## src/rtl/alu_op_sequencer_if.sv

```systemverilog
`default_nettype none
// ============================================================================
// Module      : alu_op_sequencer_if
// Description : Instruction handshake and ALU/register-file control bundle
//               for alu_op_sequencer.
// Revision    : 1.0 - initial release
// ============================================================================
interface alu_op_sequencer_if;
    logic        instr_valid;
    logic [15:0] instr;
    logic        instr_ready;
    logic [2:0]  alu_sel;
    logic        alu_en;
    logic [3:0]  rf_ra;
    logic [3:0]  rf_rb;
    logic [3:0]  rf_wa;
    logic        rf_we;
    logic        illegal;
    logic [7:0]  retired;

    // Instruction source / control consumer side
    modport master (
        output instr_valid,
        output instr,
        input  instr_ready,
        input  alu_sel,
        input  alu_en,
        input  rf_ra,
        input  rf_rb,
        input  rf_wa,
        input  rf_we,
        input  illegal,
        input  retired
    );

    // Sequencer side
    modport slave (
        input  instr_valid,
        input  instr,
        output instr_ready,
        output alu_sel,
        output alu_en,
        output rf_ra,
        output rf_rb,
        output rf_wa,
        output rf_we,
        output illegal,
        output retired
    );
endinterface
`default_nettype wire

```

## src/rtl/alu_op_sequencer.sv

```systemverilog
`default_nettype none
// ============================================================================
// Module      : alu_op_sequencer
// Description : Four-state IDLE/DECODE/EXEC/WB instruction sequencer driving
//               ALU select/enable and register-file read/write controls.
// Revision    : 1.0 - initial release
// ============================================================================
module alu_op_sequencer (
    input  wire                    clk,
    input  wire                    rst_n,
    alu_op_sequencer_if.slave      bus
);

    typedef enum logic [1:0] {
        ST_IDLE   = 2'd0,
        ST_DECODE = 2'd1,
        ST_EXEC   = 2'd2,
        ST_WB     = 2'd3
    } state_t;

    localparam logic [3:0] C_OP_NOP = 4'h8;

    state_t      state_q,   state_d;
    logic [15:0] ir_q,      ir_d;
    logic [2:0]  alu_sel_q, alu_sel_d;
    logic        alu_en_q,  alu_en_d;
    logic [3:0]  rf_ra_q,   rf_ra_d;
    logic [3:0]  rf_rb_q,   rf_rb_d;
    logic [3:0]  rf_wa_q,   rf_wa_d;
    logic        rf_we_q,   rf_we_d;
    logic        illegal_q, illegal_d;
    logic [7:0]  retired_q, retired_d;

    logic        w_is_alu;
    logic        w_is_nop;

    // Opcodes 0x0-0x7 are ALU ops, 0x8 is NOP, everything else is illegal
    assign w_is_alu = ~ir_q[15];
    assign w_is_nop = (ir_q[15:12] == C_OP_NOP);

    always_comb begin
        state_d   = state_q;
        ir_d      = ir_q;
        alu_sel_d = alu_sel_q;
        alu_en_d  = 1'b0;
        rf_ra_d   = rf_ra_q;
        rf_rb_d   = rf_rb_q;
        rf_wa_d   = rf_wa_q;
        rf_we_d   = 1'b0;
        illegal_d = 1'b0;
        retired_d = retired_q;

        case (state_q)
            ST_IDLE: begin
                // Read addresses come straight from the accepted word so they
                // are already valid while the instruction sits in DECODE.
                if (bus.instr_valid) begin
                    ir_d    = bus.instr;
                    rf_ra_d = bus.instr[7:4];
                    rf_rb_d = bus.instr[3:0];
                    state_d = ST_DECODE;
                end
            end
            ST_DECODE: begin
                rf_ra_d = ir_q[7:4];
                rf_rb_d = ir_q[3:0];
                if (w_is_alu) begin
                    alu_sel_d = ir_q[14:12];
                    state_d   = ST_EXEC;
                end else if (w_is_nop) begin
                    retired_d = retired_q + 8'd1;
                    state_d   = ST_IDLE;
                end else begin
                    illegal_d = 1'b1;
                    state_d   = ST_IDLE;
                end
            end
            ST_EXEC: begin
                alu_en_d = 1'b1;
                state_d  = ST_WB;
            end
            ST_WB: begin
                rf_we_d   = 1'b1;
                rf_wa_d   = ir_q[11:8];
                retired_d = retired_q + 8'd1;
                state_d   = ST_IDLE;
            end
            default: begin
                state_d = ST_IDLE;
            end
        endcase
    end

    always_ff @(posedge clk) begin
        if (!rst_n) begin
            state_q   <= ST_IDLE;
            ir_q      <= 16'h0000;
            alu_sel_q <= 3'b000;
            alu_en_q  <= 1'b0;
            rf_ra_q   <= 4'h0;
            rf_rb_q   <= 4'h0;
            rf_wa_q   <= 4'h0;
            rf_we_q   <= 1'b0;
            illegal_q <= 1'b0;
            retired_q <= 8'h00;
        end else begin
            state_q   <= state_d;
            ir_q      <= ir_d;
            alu_sel_q <= alu_sel_d;
            alu_en_q  <= alu_en_d;
            rf_ra_q   <= rf_ra_d;
            rf_rb_q   <= rf_rb_d;
            rf_wa_q   <= rf_wa_d;
            rf_we_q   <= rf_we_d;
            illegal_q <= illegal_d;
            retired_q <= retired_d;
        end
    end

    assign bus.instr_ready = (state_q == ST_IDLE);
    assign bus.alu_sel     = alu_sel_q;
    assign bus.alu_en      = alu_en_q;
    assign bus.rf_ra       = rf_ra_q;
    assign bus.rf_rb       = rf_rb_q;
    assign bus.rf_wa       = rf_wa_q;
    assign bus.rf_we       = rf_we_q;
    assign bus.illegal     = illegal_q;
    assign bus.retired     = retired_q;

`ifndef SYNTHESIS
    a_illegal_single: assert property (@(posedge clk) disable iff (!rst_n)
        illegal_q |=> !illegal_q);
    a_en_we_exclusive: assert property (@(posedge clk) disable iff (!rst_n)
        !(alu_en_q && rf_we_q));
`endif

endmodule
`default_nettype wire

```

## src/flat_wrapper.sv

```systemverilog
// flat-port wrapper written by rule: the top's interface ports become plain ports
module alu_op_sequencer_flat 
  (clk, rst_n, bus_instr_valid, bus_instr, bus_instr_ready, bus_alu_sel, bus_alu_en, bus_rf_ra, bus_rf_rb, bus_rf_wa, bus_rf_we, bus_illegal, bus_retired);
  alu_op_sequencer_if bus_i ();
  input  wire clk;
  input  wire rst_n;
  input wire logic [$bits(bus_i.instr_valid)-1:0] bus_instr_valid;
  input wire logic [$bits(bus_i.instr)-1:0] bus_instr;
  output wire logic [$bits(bus_i.instr_ready)-1:0] bus_instr_ready;
  output wire logic [$bits(bus_i.alu_sel)-1:0] bus_alu_sel;
  output wire logic [$bits(bus_i.alu_en)-1:0] bus_alu_en;
  output wire logic [$bits(bus_i.rf_ra)-1:0] bus_rf_ra;
  output wire logic [$bits(bus_i.rf_rb)-1:0] bus_rf_rb;
  output wire logic [$bits(bus_i.rf_wa)-1:0] bus_rf_wa;
  output wire logic [$bits(bus_i.rf_we)-1:0] bus_rf_we;
  output wire logic [$bits(bus_i.illegal)-1:0] bus_illegal;
  output wire logic [$bits(bus_i.retired)-1:0] bus_retired;
  assign bus_i.instr_valid = bus_instr_valid;
  assign bus_i.instr = bus_instr;
  assign bus_instr_ready = bus_i.instr_ready;
  assign bus_alu_sel = bus_i.alu_sel;
  assign bus_alu_en = bus_i.alu_en;
  assign bus_rf_ra = bus_i.rf_ra;
  assign bus_rf_rb = bus_i.rf_rb;
  assign bus_rf_wa = bus_i.rf_wa;
  assign bus_rf_we = bus_i.rf_we;
  assign bus_illegal = bus_i.illegal;
  assign bus_retired = bus_i.retired;
  alu_op_sequencer u_core (.clk(clk), .rst_n(rst_n), .bus(bus_i));
endmodule
```

## config.mk

```make
export PLATFORM = asap7
export DESIGN_NAME = alu_op_sequencer_flat
export DESIGN_NICKNAME = d
export VERILOG_FILES = /design/src/rtl/alu_op_sequencer_if.sv /design/src/rtl/alu_op_sequencer.sv /design/src/flat_wrapper.sv
export SDC_FILE = /design/constraint.sdc
export NUM_CORES = 1
export LEC_CHECK = 0
export BUFFER_PORTS_ARGS = -buffer_cell BUFx4_ASAP7_75t_R
export CORE_ASPECT_RATIO = 1.75
export CORE_UTILIZATION = 59
export CORNER = BC
export DETAILED_ROUTE_END_ITERATION = 12
export PLACE_DENSITY = 0.86
export SLEW_MARGIN = 5
export SYNTH_ARGS = -nofsm -noshare
export SYNTH_HDL_FRONTEND = slang
export SYNTH_SLANG_ARGS = --single-unit
```

## constraint.sdc

```tcl
# times in ps, capacitances in fF
create_clock -name clk -period 248 [get_ports clk]
set_input_delay 37.2 -clock clk [delete_from_list [all_inputs] [get_ports clk]]
set_output_delay 37.2 -clock clk [all_outputs]
set_load 0.5 [all_outputs]
```

==> metrics.csv, run 1 <==
stage;metric;value;unit
status;outcome;completed;
placed_design;Placer Congestion;0.517;
sta;post-layout min period;206;ps
pwr;Switching Share;27.3;%
finish;share of cells above drive strength 1;38.2;%
pwr;Sw Pwr;146;µW
logic_synthesis;ys flop type;DFFHQNx1;
finish;area of the multi-input gates;11.7;µm²
global_routing;gr ovfl total;0;
critical_path;Register-to-Register Path Depth;3;
drt;routed length per instance;1.46;µm
clock_network;Root Buffer;BUFx2;
logic_synthesis;Syn Std Cell Area;27.5;µm²
logic_synthesis;leading area contributor after synthesis;DFFHQNx1;
clock_network;# clock sinks;44;
logic_synthesis;syn nets;233;
pwr;sequential share of power;57.8;%
floorplanning;Die Outline Area;79.0;µm²
sta;Fin Clk Skew;2.70;ps
placed_design;post-DP HPWL;350;µm
hold_path;HP Start;bus_instr[8];
critical_path;Critical Path AT;169;ps
finish;Nets;272;
hold_path;Min-Delay Path Class;in2reg;
clock_network;H-tree levels;2;
critical_path;startpoint types;register;
logic_synthesis;synth cell count leaders;DFFHQNx1 (44), INVx1 (38), OA211x2 (37), NAND2x1 (22), AO21x1 (20);
sta;Final Max Tran Viols;0;
floorplanning;core area;45.7;µm²
clock_network;Worst-Skew Late Latency;39;ps
clock_network;clock buffer count from CTS;5;
sta;worst-margin pin slew;92.2;ps
critical_path;reg-to-reg startpoint;u_core.state_q[0];
critical_path;endpoint type of the worst setup path;output port;
global_routing;vias in the first global route;1842;
sta;Final Hold Viols;0;
drt;post-route ant nets;0;
drt;DRC Markers;0;
critical_path;largest fanout on the critical path;13;
sta;Final period util;83.0;%
pwr;Clock Power Share;19.5;%
floorplanning;top-level I/O count;46;
sta;fmax;4860;MHz
floorplanning;Rows;33;
logic_synthesis;Syn Area/Cell;0.129;µm²
pwr;Gate power share;22.7;%
run;Max-Cap Viols;0;
clock_network;clk slew on worst S/H paths;26;ps
drt;drt pass-1 iters;2;
drt;initial DRC count;59;
floorplanning;Die W;7.16;µm
drt;vias per inst;6.06;
clock_network;CTS tree;built;
critical_path;reg2reg end;u_core.bus.rf_rb[2];
placed_design;Place WS;58.4;ps
logic_synthesis;Mapped Cells;214;
logic_synthesis;Synth area leaders;DFFHQNx1 (47%), OA211x2 (16%), NAND2x1 (7.0%);
clock_network;post_cts resized;0;
finish;area grow syn2layout;21.2;%
sta;RSZ-0062 raised after global routing;no;
hold_path;hold path depth;2;
global_routing;gr usage total;7.47;%
finish;Finished Core Util;73.0;%
global_routing;largest net degree at the start of global routing;45;
finish;fill count;257;
logic_synthesis;count of cell types in the netlist;22;
logic_synthesis;asr flop ratio synth;0;%
critical_path;Critical Path RT;211;ps
global_routing;first-pass GRT wire length;783;µm
floorplanning;Initial Util;60.2;%
clock_network;clk buf depth;2;
logic_synthesis;Seq/Total Area, Yosys;46.6;%
logic_synthesis;post-synth top area share;46.6;%
sta;setup violators final;0;
drt;routed vias;1922;
sta;Final TNS setup;0;ps
clock_network;cts hold-fix bufs;0;
critical_path;R2R setup slack;58;ps
critical_path;critical path type;reg2out;
placed_design;I/O Buffers;45;
pwr;Max VDD drop;6.35;mV
clock_network;buffer count from post-CTS setup fixing;0;
logic_synthesis;most common cell in the netlist;DFFHQNx1;
hold_path;Hold Crit Endpoint;u_core.ir_q[8];
logic_synthesis;Syn. warnings;1;
pwr;PwrDens;16100;nW/µm²
finish;diode count;0;
drt;drt total wl;462;µm
pwr;static leakage;20.1;nW
floorplanning;Die Y;11.0;µm
sta;Max-slew headroom;71.2;%
logic_synthesis;Synth Register Bits;44;
sta;Final WS setup;42.1;ps
pwr;internal power contribution;390;µW
finish;Storage cell area;12.8;µm²
[cells in the final DEF (no fill, tap or decap), types with 2 or more instances in the layout]
cell type and count:
BUFx4 45, DFFHQNx1 44, INVx1 38, OA211x2 37, NAND2x1 22, AO21x1 20
AND3x1 11, OAI21x1 9, BUFx2 5, OR3x1 3, AND2x2 2, OR2x2 2
OR5x1 2, OR4x1 2, BUFx3 2
[sequential cells by signal (all words and copies together), names as in the netlist]
name / flops
u_core.bus.rf_ra: 4
u_core.bus.retired: 8
u_core.bus.rf_we: 1
u_core.bus.rf_wa: 4
u_core.bus.rf_rb: 4
u_core.ir_q: 16
u_core.bus.alu_sel: 3
u_core.bus.illegal: 1
u_core.bus.alu_en: 1
u_core.state_q: 2
[layer usage]
metal  part of all wire, %  global-route usage (%)  wire (µm)  vias up
M4                      10                    3.79         46       24
M5                     4.1                    3.16         19        0
M6                       0                       0          0        0
M2                      33                    14.1        154     1001
M3                      52                    15.4        242      101
M1                       -                       -          -      796
M7                       0                       0          0        -
[critical path: stages, from the launching register on]
cell	delay, ps
DFFHQNx1	66
AND2x2	37
BUFx4	25
[layout make-up]
class                           instances  area share (%)
Clock buffer                            5            1.09
Inverter                               39            5.16
Multi-Input combinational cell        116            35.2
Sequential cell                        44            38.5
Tap cell                               66            5.77
Timing Repair Buffer                   47            14.3
[power groups by stage]
stage               clock, mW  combinational (mW)  sequential (mW)
floorplan                   0              0.0954            0.317
global placement            0               0.121            0.320
detailed placement          0               0.122            0.320
CTS                     0.105               0.122            0.310
global route            0.112               0.128            0.311
finish                  0.105               0.122            0.310
[kinds of logic (layout without fill, tap and decap cells)]
family	after synthesis	count (layout)	share of synthesized area (%)
AOI/OAI and AO/OA	68	68	26.7
buffers and inverters	54	91	10.7
and+or+nand+nor	48	48	16.0
DFF	44	44	46.6
[through the flow]
stage | hold WS [ps] | area (µm²) | power (mW) | std cells
after floorplan | 36.7 | 27.5 | 0.413 | 214
after global placement | 39.2 | 33.0 | 0.441 | 312
after detailed placement | 39.3 | 33.0 | 0.442 | 312
after CTS | 20.9 | 33.3 | 0.537 | 317
after global routing | 19.2 | 33.3 | 0.551 | 317
final | 21.2 | 33.3 | 0.536 | 317
[worst max-delay path by stage]
stage	from	endpoint	slack, ps	depth (start not counted)
after floorplan	u_core.bus.retired[0]	u_core.bus.retired[7]	81	4
after global placement	u_core.state_q[0]	u_core.bus.rf_ra[1]	59	3
after detailed placement	u_core.state_q[0]	u_core.bus.rf_rb[2]	58	3
after CTS	u_core.state_q[0]	bus_instr_ready	43	2
after global routing	u_core.state_q[0]	bus_instr_ready	35	2
final	u_core.state_q[0]	bus_instr_ready	42	2
Power figures use the tool's default switching activity.
==> run 2: changes to the inputs <==
CORE_UTILIZATION = 54   (was 59)
PLACE_DENSITY = 0.8   (was 0.86)
clock period = 210 ps   (was 248 ps; I/O delays follow)
==> metrics.csv, run 2 (synthesis results as in run 1) <==
stage;metric;value;unit;change
sta;post-layout min period;194;ps;
global_routing;gr ovfl total;0;;unchanged
finish;commonest non-fill, non-tap cell in the layout;BUFx4;;
clock_network;Worst-Skew Late Latency;40;ps;about the same
sta;setup violators final;0;;unchanged
clock_network;H-tree levels;2;;unchanged
floorplanning;core area;49.1;µm²;+7.4%
critical_path;startpoint types;register;;
global_routing;largest net degree at the start of global routing;45;;unchanged
critical_path;largest fanout on the critical path;13;;unchanged
sta;Final TNS setup;0;ps;unchanged
finish;Storage cell area;12.8;µm²;unchanged
placed_design;post-DP HPWL;347;µm;-0.89%
critical_path;endpoint type of the worst setup path;output port;;
critical_path;Critical Path RT;179;ps;-32 ps
clock_network;buffer count from post-CTS setup fixing;0;;unchanged
finish;share of cells above drive strength 1;39.2;%;+0.97 points
critical_path;crit path cell chain;AND2x2 > BUFx4;;
pwr;static leakage;20.4;nW;+1.4%
sta;Max-slew headroom;79.7;%;+8.5 points
floorplanning;Rows;34;;+3.0%
drt;drt total wl;477;µm;+3.2%
clock_network;clock buffer count from CTS;5;;unchanged
clock_network;clk slew on worst S/H paths;28;ps;+2 ps
finish;Nets;275;;+1.1%
floorplanning;Initial Util;56.1;%;-4.1 points
sta;Worst Hold Margin;14.8;ps;-6.42 ps
clock_network;post_cts resized;0;;unchanged
run;Max-Cap Viols;0;;unchanged
drt;vias per inst;6.02;;-0.63%
floorplanning;Die W;7.40;µm;+3.3%
critical_path;Critical Path AT;162;ps;-6 ps
critical_path;CP max stage cell;DFFHQNx1;;
sta;Fin Clk Skew;3.25;ps;+0.552 ps
pwr;PwrDens;19100;nW/µm²;+19%
drt;post-route ant nets;0;;unchanged
finish;max reg flops;16;;unchanged
finish;Biggest register;u_core.ir_q;;
placed_design;Placer Congestion;0.509;;-1.5%
placed_design;I/O Buffers;45;;unchanged
critical_path;Critical Path Max Stage Delay;58;ps;-8 ps
global_routing;gr usage total;7.26;%;-0.21 points
drt;initial DRC count;64;;+8.5%
finish;area of the multi-input gates;11.7;µm²;unchanged
drt;DRC Markers;0;;unchanged
finish;fill count;280;;+8.9%
clock_network;clk buf depth;2;;unchanged
critical_path;critical path type;reg2out;;
clock_network;cts hold-fix bufs;0;;unchanged
clock_network;# clock sinks;44;;unchanged
global_routing;vias in the first global route;1965;;+6.7%
finish;area grow syn2layout;22.6;%;
sta;fmax;5160;MHz;
finish;most frequent cells in the layout;BUFx4 (45), DFFHQNx1 (44), INVx1 (38);;
floorplanning;Die Y;11.4;µm;+3.7%
status;outcome;completed;;
clock_network;CTS tree;built;;
floorplanning;top-level I/O count;46;;unchanged
floorplanning;Die Outline Area;84.6;µm²;+7.1%
sta;RSZ-0062 raised after global routing;no;;
drt;routed vias;1946;;+1.2%
sta;Final period util;92.3;%;
hold_path;Min-Delay Path Class;in2reg;;
sta;worst-margin pin slew;64.8;ps;-27.3 ps
pwr;Max VDD drop;8.80;mV;+38%
drt;routed length per instance;1.48;µm;+1.3%
finish;diode count;0;;unchanged
clock_network;Root Buffer;BUFx2;;
sta;Final Max Tran Viols;0;;unchanged
global_routing;first-pass GRT wire length;809;µm;+3.3%
sta;Final Hold Viols;0;;unchanged
drt;drt pass-1 iters;2;;unchanged
[run 2: cell count changes in the layout (fill, tap and decap cells not counted)]
cell and delta:
BUFx3 +3, INVx3 +1
[run 2: path summary, 6_finish.rpt]
path,start,to,slack [ps],cells after the start
setup / recovery,u_core.state_q[0],bus_instr_ready,16,2
hold / removal,bus_instr[11],u_core.ir_q[11],15,2
setup reg to reg,u_core.state_q[0],u_core.bus.retired[7],32,4
hold reg to reg,u_core.bus.retired[6],u_core.bus.retired[6],41,1
[run 2: per-stage QoR]
step / instance area, µm² / power, mW / cells / setup slack (ps) / utilization, %
2_1_floorplan: 27.5 / 0.487 / 214 / 43.3 / -
3_3_place_gp: 33.3 / 0.525 / 317 / 35.5 / 67.9
3_5_place_dp: 33.3 / 0.526 / 317 / 32.7 / 67.9
4_1_cts: 33.7 / 0.648 / 323 / 17.3 / 68.7
5_1_grt: 33.7 / 0.664 / 323 / 11.5 / 68.7
6_report: 33.7 / 0.645 / 323 / 16.1 / 68.7
[run 2: cell type report]
class,instances,share of cell area (%)
multi-input combinational,116,34.8
timing repair buffer,50,14.9
inverter,39,5.10
sequential,44,38.0
tap,68,5.88
clock inverter,1,0.216
clock buffer,5,1.08
[run 2: report_power, final]
| part | switching [mW] | internal (mW) |
|---|---|---|
| logic | 0.0670 | 0.0813 |
| registers | 0.0162 | 0.349 |
| clock network | 0.0970 | 0.0352 |
[run 2: metal layers]
metal / vias up / routed length [µm] / global-route usage (%)
M1: 803 / - / -
M2: 1026 / 173 / 15.1
M3: 93 / 244 / 14.2
M4: 24 / 36 / 3.30
M5: 0 / 22 / 3.07
M6: 0 / 0 / 0
M7: - / 0 / 0
[run 2: worst max-delay path, delay by kind of cell, from the launching register on]
family                 cells  cell delay (ps)
and+or+nand+nor            1               35
buffers and inverters      1               26
DFF                        1               58
==> run 3: changes to the inputs <==
GPL_TIMING_DRIVEN = 0   (was not set)
==> metrics.csv, run 3 (synthesis results as in run 1) <==
stage;metric;value;unit;change
status;outcome;completed;;
global_routing;first-pass GRT wire length;856;µm;+5.8%
sta;setup violators final;0;;unchanged
critical_path;largest fanout on the critical path;13;;unchanged
clock_network;clk buf depth;2;;unchanged
clock_network;H-tree levels;2;;unchanged
global_routing;vias in the first global route;2045;;+4.1%
sta;Final Max Tran Viols;0;;unchanged
clock_network;# clock sinks;44;;unchanged
floorplanning;Die W;7.40;µm;unchanged
clock_network;Worst-Skew Late Latency;39;ps;about the same
critical_path;R2R setup slack;33;ps;about the same
critical_path;Critical Path AT;163;ps;about the same
critical_path;Register-to-Register Path Depth;6;;+2
finish;max reg flops;16;;unchanged
global_routing;gr usage total;7.77;%;+0.51 points
placed_design;DP Area;34.1;µm²;+2.4%
clock_network;clock buffer count from CTS;5;;unchanged
drt;routed vias;1940;;-0.31%
finish;fin cells;333;;+3.1%
floorplanning;Die Outline Area;84.6;µm²;unchanged
sta;Worst Hold Margin;14.3;ps;-0.446 ps
placed_design;Placer Congestion;0.504;;-0.90%
drt;initial DRC count;61;;-4.7%
finish;most frequent cells in the layout;BUFx4 (45), DFFHQNx1 (44), INVx1 (38);;
sta;RSZ-0062 raised after global routing;no;;
critical_path;reg2reg end;u_core.ir_q[14];;
finish;fin area;34.7;µm²;+2.8%
finish;share of cells above drive strength 1;41.5;%;+2.3 points
drt;drt pass-1 iters;3;;+1
sta;Final TNS setup;0;ps;unchanged
critical_path;critical path type;reg2out;;
finish;Biggest register;u_core.ir_q;;
sta;Final Hold Viols;0;;unchanged
drt;uppermost layer routed;M5;;
drt;DRC Markers;0;;unchanged
critical_path;Worst setup endpoint;bus_instr_ready;;
clock_network;Root Buffer;BUFx2;;
sta;Final period util;92.5;%;+0.15 points
clock_network;CTS tree;built;;
finish;area grow syn2layout;26.1;%;
hold_path;Min-Delay Path Class;in2reg;;
sta;fmax;5150;MHz;-0.16%
pwr;static leakage;21.2;nW;+4.0%
clock_network;buffer count from post-CTS setup fixing;0;;unchanged
pwr;Max VDD drop;9.53;mV;+8.3%
critical_path;Critical Path RT;179;ps;about the same
placed_design;placed cells;327;;+3.2%
finish;Nets;284;;+3.3%
critical_path;Critical Path Start;u_core.state_q[0];;
finish;commonest non-fill, non-tap cell in the layout;BUFx4;;
critical_path;endpoint type of the worst setup path;output port;;
sta;post-layout min period;194;ps;+0.305 ps
hold_path;HP Start;rst_n;;
sta;Final WS setup;15.8;ps;-0.305 ps
drt;drt total wl;508;µm;+6.5%
placed_design;Place WS;34.6;ps;+1.92 ps
drt;vias per inst;5.83;;-3.3%
drt;M3 WL;276;µm;+13%
placed_design;I/O Buffers;45;;unchanged
critical_path;startpoint types;register;;
clock_network;post_cts resized;0;;unchanged
sta;Fin Clk Skew;3.14;ps;-0.112 ps
run;Max-Cap Viols;0;;unchanged
critical_path;reg-to-reg startpoint;u_core.state_q[0];;
sta;worst-margin pin slew;58.4;ps;-6.44 ps
global_routing;gr ovfl total;0;;unchanged
floorplanning;Die Y;11.4;µm;unchanged
floorplanning;top-level I/O count;46;;unchanged
clock_network;clk slew on worst S/H paths;27;ps;about the same
drt;routed length on M4;38;µm;+5.6%
placed_design;post-DP HPWL;397;µm;+14%
global_routing;largest net degree at the start of global routing;13;;-71%
drt;M2 wire length;172;µm;-0.58%
pwr;PwrDens;19900;nW/µm²;+3.9%
finish;diode count;0;;unchanged
drt;post-route ant nets;0;;unchanged
floorplanning;Rows;34;;unchanged
floorplanning;core area;49.1;µm²;unchanged
floorplanning;Initial Util;56.1;%;unchanged
drt;routed length per instance;1.53;µm;+3.3%
sta;Max-slew headroom;81.7;%;+2.0 points
clock_network;cts hold-fix bufs;0;;unchanged
run 3: area by class of cell:
class	instances	area, µm²
plain buffers	14	1.15
clock buffers	7	0.671
fillers	267	14.4
inverters	39	1.72
multi-input cells	116	11.7
flip-flops and latches	44	12.8
well taps	68	1.98
repair buffers	45	4.59
run 3: worst max-delay path, cell delays in order, from the launching register on:
cell,delay (ps)
DFFHQNx1,44
BUFx4f,21
AND2x2,31
BUFx4,25
run 3: metrics by stage:
step	total power, mW	util, %
5_1_grt	0.707	70.7
3_3_place_gp	0.534	69.5
2_1_floorplan	0.487	-
3_5_place_dp	0.535	69.5
4_1_cts	0.692	70.8
6_report	0.689	70.7
run 3: power by group:
group | leakage, nW | switching (mW) | internal, mW
registers | 7.14 | 0.0150 | 0.349
clock network | 0.489 | 0.0974 | 0.0706
logic | 13.6 | 0.0709 | 0.0868
run 3: how the worst min path moves through the flow:
| stage | end | depth (start not counted) |
|---|---|---|
| floorplan | u_core.bus.alu_en | 1 |
| global placement | u_core.bus.retired[6] | 1 |
| detailed placement | u_core.bus.retired[6] | 1 |
| CTS | u_core.bus.alu_en | 2 |
| global route | u_core.ir_q[11] | 2 |
| finish | u_core.bus.alu_en | 2 |
run 3: layer usage:
metal	vias to the layer above	GRT usage (%)
M3	75	17.1
M5	0	2.93
M4	27	3.41
M1	822	-
M7	-	0
M6	0	0
M2	1016	14.0
